[src/rtl/memory_game_pkg.sv]
// rtl/memory_game_pkg.sv - shared lamp constants, player state encoding and one-hot lamp helper
package memory_game_pkg;

   localparam int NUM_LAMPS     = 5;
   localparam int IDX_W         = 3;
   localparam int LEN_W         = 6;
   localparam int DEF_ON_TICKS  = 2;
   localparam int DEF_GAP_TICKS = 1;

   typedef enum logic [2:0] {
      ST_IDLE  = 3'd0,
      ST_FETCH = 3'd1,
      ST_LATCH = 3'd2,
      ST_ON    = 3'd3,
      ST_GAP   = 3'd4,
      ST_DONE  = 3'd5
   } player_state_t;

   // Out-of-range indices map to all-dark so a corrupt entry never lights a lamp.
   function automatic logic [NUM_LAMPS-1:0] lamp_onehot(input logic [IDX_W-1:0] idx);
      logic [NUM_LAMPS-1:0] oh;
      oh = '0;
      for (int i = 0; i < NUM_LAMPS; i++) begin
         if (idx == IDX_W'(i)) oh[i] = 1'b1;
      end
      return oh;
   endfunction

endpackage

[src/rtl/tick_timer.sv]
// rtl/tick_timer.sv - counts tick strobes after a load and pulses expire on the i_count-th one
module tick_timer #(
   parameter int CNT_W = 2
) (
   input  logic             clk,
   input  logic             resetN,
   input  logic             i_load,
   input  logic             i_tick,
   input  logic [CNT_W-1:0] i_count,
   output logic             o_expire
);

   logic [CNT_W-1:0] r_cnt;
   logic             w_last;

   // A tick coinciding with the load belongs to the previous window and is dropped.
   assign w_last   = (r_cnt == i_count - 1'b1);
   assign o_expire = i_tick & ~i_load & w_last;

   always_ff @(posedge clk or negedge resetN) begin
      if (!resetN) begin
         r_cnt <= '0;
      end else if (i_load || o_expire) begin
         r_cnt <= '0;
      end else if (i_tick) begin
         r_cnt <= r_cnt + 1'b1;
      end
   end

endmodule

[src/rtl/sequence_player.sv]
// rtl/sequence_player.sv - plays the stored lamp sequence from the sequence RAM, one step per tick window
module sequence_player
   import memory_game_pkg::*;
#(
   parameter int ON_TICKS  = DEF_ON_TICKS,
   parameter int GAP_TICKS = DEF_GAP_TICKS
) (
   input  logic                 clk,
   input  logic                 resetN,
   input  logic                 i_tick,
   input  logic                 i_start,
   input  logic                 i_abort,
   input  logic [LEN_W-1:0]     i_len,
   output logic [LEN_W-1:0]     o_rd_addr,
   input  logic [IDX_W-1:0]     i_rd_data,
   output logic [NUM_LAMPS-1:0] o_lamps,
   output logic                 o_step_strobe,
   output logic                 o_busy,
   output logic                 o_done,
   output logic                 o_err
);

   localparam int TMAX   = (ON_TICKS > GAP_TICKS) ? ON_TICKS : GAP_TICKS;
   localparam int TCNT_W = $clog2(TMAX + 1);
   localparam logic [TCNT_W-1:0] ON_CNT  = TCNT_W'(ON_TICKS);
   localparam logic [TCNT_W-1:0] GAP_CNT = TCNT_W'(GAP_TICKS);

   player_state_t        r_state;
   logic [LEN_W-1:0]     r_len;
   logic [LEN_W-1:0]     r_ptr;
   logic [LEN_W-1:0]     r_rd_addr;
   logic [NUM_LAMPS-1:0] r_lamps;
   logic                 r_step_strobe;
   logic                 r_busy;
   logic                 r_done;
   logic                 r_err;
   logic                 r_entry;

   logic                 w_timed;
   logic                 w_tick;
   logic [TCNT_W-1:0]    w_tcount;
   logic                 w_expire;
   logic [NUM_LAMPS-1:0] w_lamp_oh;

   assign w_timed   = (r_state == ST_ON) || (r_state == ST_GAP);
   assign w_tick    = i_tick & w_timed;
   assign w_tcount  = (r_state == ST_GAP) ? GAP_CNT : ON_CNT;
   assign w_lamp_oh = lamp_onehot(i_rd_data);

   // One timer serves both windows; r_entry marks the first cycle of ON or GAP.
   tick_timer #(
      .CNT_W(TCNT_W)
   ) u_tick_timer (
      .clk      (clk),
      .resetN   (resetN),
      .i_load   (r_entry),
      .i_tick   (w_tick),
      .i_count  (w_tcount),
      .o_expire (w_expire)
   );

   always_ff @(posedge clk or negedge resetN) begin
      if (!resetN) begin
         r_state       <= ST_IDLE;
         r_len         <= '0;
         r_ptr         <= '0;
         r_rd_addr     <= '0;
         r_lamps       <= '0;
         r_step_strobe <= 1'b0;
         r_busy        <= 1'b0;
         r_done        <= 1'b0;
         r_err         <= 1'b0;
         r_entry       <= 1'b0;
      end else begin
         r_step_strobe <= 1'b0;
         r_done        <= 1'b0;
         r_entry       <= 1'b0;
         if (i_abort && (r_state != ST_IDLE)) begin
            r_state <= ST_IDLE;
            r_lamps <= '0;
            r_busy  <= 1'b0;
         end else begin
            case (r_state)
               ST_IDLE: begin
                  if (i_start && !i_abort) begin
                     r_len <= i_len;
                     r_ptr <= '0;
                     r_err <= 1'b0;
                     if (i_len == '0) begin
                        r_state <= ST_DONE;
                        r_done  <= 1'b1;
                     end else begin
                        r_state   <= ST_FETCH;
                        r_busy    <= 1'b1;
                        r_rd_addr <= '0;
                     end
                  end
               end
               ST_FETCH: r_state <= ST_LATCH;
               ST_LATCH: begin
                  r_lamps       <= w_lamp_oh;
                  r_err         <= r_err | (w_lamp_oh == '0);
                  r_step_strobe <= 1'b1;
                  r_entry       <= 1'b1;
                  r_state       <= ST_ON;
               end
               ST_ON: begin
                  if (w_expire) begin
                     r_lamps <= '0;
                     r_entry <= 1'b1;
                     r_state <= ST_GAP;
                  end
               end
               ST_GAP: begin
                  if (w_expire) begin
                     if (r_ptr == r_len - 1'b1) begin
                        r_state <= ST_DONE;
                        r_done  <= 1'b1;
                        r_busy  <= 1'b0;
                     end else begin
                        r_ptr     <= r_ptr + 1'b1;
                        r_rd_addr <= r_ptr + 1'b1;
                        r_state   <= ST_FETCH;
                     end
                  end
               end
               ST_DONE: r_state <= ST_IDLE;
               default: r_state <= ST_IDLE;
            endcase
         end
      end
   end

   assign o_rd_addr     = r_rd_addr;
   assign o_lamps       = r_lamps;
   assign o_step_strobe = r_step_strobe;
   assign o_busy        = r_busy;
   assign o_done        = r_done;
   assign o_err         = r_err;

endmodule

[config.mk]
export PLATFORM = ihp-sg13g2
export DESIGN_NAME = sequence_player
export DESIGN_NICKNAME = d
export VERILOG_FILES = /design/src/rtl/memory_game_pkg.sv /design/src/rtl/tick_timer.sv /design/src/rtl/sequence_player.sv
export SDC_FILE = /design/constraint.sdc
export NUM_CORES = 1
export LEC_CHECK = 0
export BUFFER_PORTS_ARGS = -buffer_cell sg13g2_buf_2
export CORE_ASPECT_RATIO = 1.1
export CORE_MARGIN = 20
export CORE_UTILIZATION = 28
export DETAILED_ROUTE_END_ITERATION = 12
export GPL_TIMING_DRIVEN = 0
export PLACE_DENSITY = 0.43
export SYNTH_ARGS = -nofsm -noshare
export SYNTH_HDL_FRONTEND = slang
export SYNTH_HIERARCHICAL = 1
export SYNTH_SLANG_ARGS = --single-unit
[constraint.sdc]
create_clock -name clk -period 2.7 [get_ports clk]
set_input_delay 0.405 -clock clk [delete_from_list [all_inputs] [get_ports clk]]
set_output_delay 0.405 -clock clk [all_outputs]
set_load 0.01 [all_outputs]
Word level (Yosys, flattened, before mapping)
Cells that the tools add are included.
{"block": "totals", "out_inout_bits": 15, "input_bits": 14, "register_bits": 33, "word_cells": 106}
{"block": "classes", "n_reduce_logical": 22, "muxes": 44, "addsub": 4, "eq_ne": 19, "n_bitwise": 6}
{"operator": "6-bit 2-to-1 mux", "count": 5}
{"operator": "6-bit case mux with 2 select lines", "count": 2}
{"operator": "1-bit 2-to-1 mux", "count": 20}
{"operator": "3-bit 2-to-1 mux", "count": 6}
{"operator": "3-bit case mux with 5 select lines", "count": 1}
{"operator": "3-bit by 2-bit == test with 1-bit output (second input constant)", "count": 4}
{"operator": "5-bit 2-to-1 mux", "count": 2}
{"operator": "5-bit case mux with 2 select lines", "count": 1}
{"operator": "5-bit AND reduction", "count": 2}
{"operator": "3-bit by 1-bit != test with 1-bit output (second input constant)", "count": 3}
{"operator": "3-bit AND reduction", "count": 3}
{"operator": "3-bit nonzero test", "count": 3}
{"operator": "1-bit case mux with 2 select lines", "count": 4}
{"operator": "6-bit by 1-bit adder with 6-bit output (second input constant)", "count": 1}
{"operator": "3-bit by 1-bit == test with 1-bit output (second input constant)", "count": 2}
{"operator": "3-bit == test (second input constant)", "count": 2}
{"operator": "6-bit == test", "count": 1}
{"operator": "3-bit logical NOT", "count": 2}
{"operator": "6-bit logical NOT", "count": 1}
{"operator": "2-bit 2-to-1 mux", "count": 3}
{"operator": "2-bit != test (second input constant)", "count": 3}
{"operator": "3-bit != test (second input constant)", "count": 2}
{"operator": "6-bit AND reduction", "count": 1}
{"operator": "2-bit nonzero test", "count": 3}
{"operator": "13 further kinds", "count": 18}

Logic depth before layout (Yosys ltp)
{"block": "depth", "ltp_word": 8, "mapped_depth": 15}

Hierarchy
The synthesis kept the hierarchy.
{"mod": "sequence_player", "area_each_um2": 3015.4, "seq_area_each_um2": 1518.7, "cells_each": 169, "n_inst": 1}
{"mod": "tick_timer", "area_each_um2": 268.5, "seq_area_each_um2": 98.0, "cells_each": 18, "n_inst": 1}

Worst setup path before layout
No wires, ideal clock.
{"block": "synth_timing", "path_type": "register -> register", "from": "reg r_state[0]", "to": "reg r_ptr[4]", "synth_period_minus_slack_ns": 1.938, "t_required_ns": 2.580, "setup_time_ns": 0.120, "setup_slack_ns": 0.762, "path_stages_with_launch": 16, "path_buffers": 3, "t_arrival_ns": 1.818, "cell_sequence": "dfrbpq_1 -> buf_4 -> nor2_2 -> nand2_1 -> inv_2 -> a21oi_1 -> nor2b_1 -> inv_1 -> nor3_2 -> buf_4 -> mux2_1 -> nand3_1 -> or2_1 -> buf_2 -> or4_2 -> nand3_1"}
{"block": "synth_between", "elab_chain_cells": 7}
{"item": "from (decl)", "line_no": "sequence_player.sv:28", "rtl": "player_state_t r_state;"}
{"item": "from (signal assigned)", "line_no": "sequence_player.sv:64", "rtl": "r_state <= ST_IDLE;"}
{"item": "from (signal assigned)", "line_no": "sequence_player.sv:79", "rtl": "r_state <= ST_IDLE;"}
{"item": "from (signal assigned)", "line_no": "sequence_player.sv:90", "rtl": "r_state <= ST_DONE;"}
{"item": "3-bit == test", "line_no": "sequence_player.sv:47", "rtl": "assign w_tcount = (r_state == ST_GAP) ? GAP_CNT : ON_CNT;"}
{"item": "2-bit 2-to-1 mux", "line_no": "sequence_player.sv:47"}
{"item": "named net w_tcount[1]", "line_no": "sequence_player.sv:41", "rtl": "logic [TCNT_W-1:0] w_tcount;"}
{"item": "2-bit by 1-bit subtractor with 2-bit output", "line_no": "tick_timer.sv:17", "rtl": "assign w_last = (r_cnt == i_count - 1'b1);"}
{"item": "2-bit == test", "line_no": "tick_timer.sv:17"}
{"item": "1-bit bitwise AND", "line_no": "tick_timer.sv:18", "rtl": "assign o_expire = i_tick & ~i_load & w_last;"}
{"item": "named net w_expire", "line_no": "sequence_player.sv:42", "rtl": "logic w_expire;"}
{"item": "2-bit by 1-bit != test with 1-bit output (no line)"}
{"item": "5-bit AND reduction (no line)"}
{"item": "to (signal assigned)", "line_no": "sequence_player.sv:121", "rtl": "r_ptr <= r_ptr + 1'b1;"}
{"item": "to (decl)", "line_no": "sequence_player.sv:30", "rtl": "logic [LEN_W-1:0] r_ptr;"}
The timed path passes the listed nets, and every way through them passes these cells.
A chain may end at the register's enable or synchronous reset.

Worst setup path after layout
{"block": "layout_timing", "from": "reg r_state[0]", "to": "reg r_ptr[0]"}
The elaborated chain is that of the path after synthesis.

==> results.json <==
{
  "overflow": 0,
  "die_x_um": 143,
  "synthCells": 187,
  "initialDrtViolationCount": 27,
  "final_antenna_net_count": 0,
  "whs_path_depth": 1,
  "cts_made_buffers": 9,
  "holdBufCountCts": 0,
  "yosysTopAreaCellShare": 0.492,
  "yosysSeqAreaShare": 0.492,
  "yosys_warnings": 4,
  "num_rows": 29,
  "endpoint": "r_ptr[0]",
  "fp.dieH_um": 154,
  "worstSetupEndpointType": "flip-flop",
  "fill_cells": 753,
  "powerDensity_nw_per_um2": 302,
  "clock_latency_ns": 0.23,
  "wl_metal3_um": 2960,
  "hp-class": "reg -> reg",
  "worstReg2RegStart": "r_state[0]",
  "cp-startpoint": "r_state[0]",
  "setup-violations-final": 0,
  "place.gp.congestion": 0.506,
  "tritoncts": "done",
  "final.setup.tns_ns": 0,
  "root_buffer": "buf_4",
  "clock_skew_ns": 0.00603,
  "cap_violations": 0,
  "antennaDiodeCount": 0,
  "start_util": 0.292,
  "wirelength_um": 6310,
  "fin_nets": 256,
  "dp_hpwl_um": 4840,
  "vias_per_cell": 5.91,
  "ys_seq_elements": 33,
  "crit_type": "reg -> reg",
  "htree_levels": 3,
  "yosys.area.top_type": "dfrbpq_1",
  "synth_common_cells": "dfrbpq_1 (33), o21ai_1 (17), a21o_1 (13), inv_1 (13), nand2_1 (11)",
  "grt_pass1_vias": 1606,
  "metal2_length_um": 3320,
  "dr_total_vias": 1460,
  "grt_max_degree": 9,
  "max_slew_margin": 0.882,
  "io_pins": 29,
  "total_leakage_power_nw": 479,
  "core-area_um2": 11300,
  "synth.top_cells.by_area": "dfrbpq_1 (49%), a21o_1 (5.0%), o21ai_1 (4.7%)",
  "worstPathMaxFanout": 8,
  "synth_nets": 201,
  "critPathRequiredTime_ns": 2.81,
  "die_area_um2": 22000,
  "hold_viol": 0,
  "syn2layout_area_growth_pct": 16.6,
  "max_freq_mhz": 412,
  "firstDrtPassIters": 4,
  "io_buffers": 28,
  "path_clk_slew_ns": 0.04,
  "ys.flop_type": "dfrbpq_1",
  "slew_violations": 0,
  "grt_pass1_wl_um": 9890,
  "reg2reg_depth": 18,
  "metal4_length_um": 24,
  "drive_above_1_share": 0.235,
  "peakVddDrop_mv": 3.24,
  "rr_endpoint": "r_ptr[0]",
  "rsz0062_at_grt": "no",
  "synth.distinct_cells": 33,
  "r2r_setup_slack_ns": 0.27,
  "start_kind": "flip-flop",
  "worstPathArrival_ns": 2.54,
  "tightest_slew_ns": 0.296,
  "clockBufferDepth": 2,
  "finalCritPeriodShare": 0.898,
  "antenna_found_initial": 0,
  "dpl_cell_area_um2": 3640,
  "avgSynthCellArea_um2": 17.6,
  "fin_area_um2": 3830,
  "drv_fanout": 0,
  "outcome": "complete, no violations",
  "clkSinkCount": 33,
  "grt_usage": 0.0417,
  "route.detailed.drc": 0,
  "fin_crit_ns": 2.43,
  "wl_per_cell_um": 25.6,
  "syn_area_um2": 3280,
  "min_from": "r_entry",
  "yosysMostFrequentCell": "dfrbpq_1",
  "taps": 0
}
-- cell usage in the layout, fill, tap and decap left out, drive strengths merged --
cell type   n
nand3b      1
nor2        9
nand4       5
nand2b      5
or4         5
xnor2       7
and2        5
dfrbpq     33
nor2b       3
inv        21
a21oi       3
xor2        4
a221oi      2
o21ai      17
buf        62
mux2        9
nor3       11
nand3       7
nor4        3
or3         1
a22oi       4
a21o       14
or2         2
nand2      11
and3        3
-- worst min path at each step --
| stage | endpoint |
|---|---|
| 3_3_place_gp | o_lamps[3] |
| 4_1_cts | u_tick_timer/r_cnt[0] |
| 6_report | u_tick_timer/r_cnt[0] |
| 3_5_place_dp | u_tick_timer/r_cnt[0] |
| 2_1_floorplan | u_tick_timer/r_cnt[0] |
| 5_1_grt | u_tick_timer/r_cnt[0] |
-- power by group --
| part | internal (W) | switching, W |
|---|---|---|
| registers | 0.000722 | 0.0000274 |
| clock network | 0.000130 | 0.000127 |
| logic | 0.0000815 | 0.0000703 |
| total | 0.000933 | 0.000224 |
-- registers in the layout, indices dropped and copies added, names as in the netlist --
name / cells
r_ptr: 6
o_busy: 1
o_step_strobe: 1
r_len: 6
o_err: 1
o_rd_addr: 6
u_tick_timer/r_cnt: 2
r_state: 3
o_done: 1
r_entry: 1
o_lamps: 5
-- logic make-up after synthesis --
logic type	after synthesis	share of synthesized area
XOR/XNOR	11	0.0486
multiplexers	9	0.0503
AO/OA/AOI/OAI	40	0.132
AND/OR/NAND/NOR	71	0.211
flip-flops	33	0.492
buffers and inverters	23	0.0657
-- layout make-up --
class,count,area [um2],area share
repair buffers,44,370,0.0966
flip-flops and latches,33,1620,0.422
multi-input cells,131,1460,0.381
inverters,14,78.0,0.0204
plain buffers,9,138,0.0360
clock inverters,7,38.1,0.00995
clock buffers,9,131,0.0341
-- stage by stage --
| step | cells | total power, W | setup slack [ns] | hold WS, ns | utilization |
|---|---|---|---|---|---|
| after floorplan | 187 | 0.000856 | 0.762 | 0.251 | - |
| after global placement | 215 | 0.000905 | 0.320 | 0.282 | 0.314 |
| after detailed placement | 229 | 0.000909 | -0.0452 | 0.269 | 0.323 |
| after CTS | 245 | 0.00117 | 0.00107 | 0.289 | 0.339 |
| after global routing | 247 | 0.00121 | 0.0384 | 0.297 | 0.340 |
| final | 247 | 0.00116 | 0.275 | 0.282 | 0.340 |
-- worst max-delay path, stage by stage (launching register included) --
cell and delay [ns]:
dfrbpq_1 0.17, buf_4 0.07, buf_1 0.14, nor2_2 0.15
nand2_2 0.16, inv_2 0.05, buf_1 0.17, a21oi_1 0.08
nor2b_2 0.10, inv_1 0.07, nor3_2 0.10, buf_4 0.11
buf_1 0.15, mux2_1 0.13, nand3_1 0.12, or2_1 0.13
buf_2 0.12, nor3_1 0.16, a21o_1 0.12
-- routing by layer --
| metal | share of wire | vias up | track usage |
|---|---|---|---|
| Metal1 | - | 803 | - |
| Metal4 | 0.0038 | 0 | 0 |
| Metal3 | 0.47 | 8 | 0.0723 |
| Metal2 | 0.53 | 649 | 0.0966 |
| Metal5 | 0 | - | 0 |
-- repair_timing --
action                                  4_1_cts  5_1_grt
endpoints found under the setup margin        8       12
pin swaps                                     0        0
setup buffers                                 0        2
hold endpoints to repair                      0        0
resized for setup                             1        1
Power figures use the tool's default switching activity.
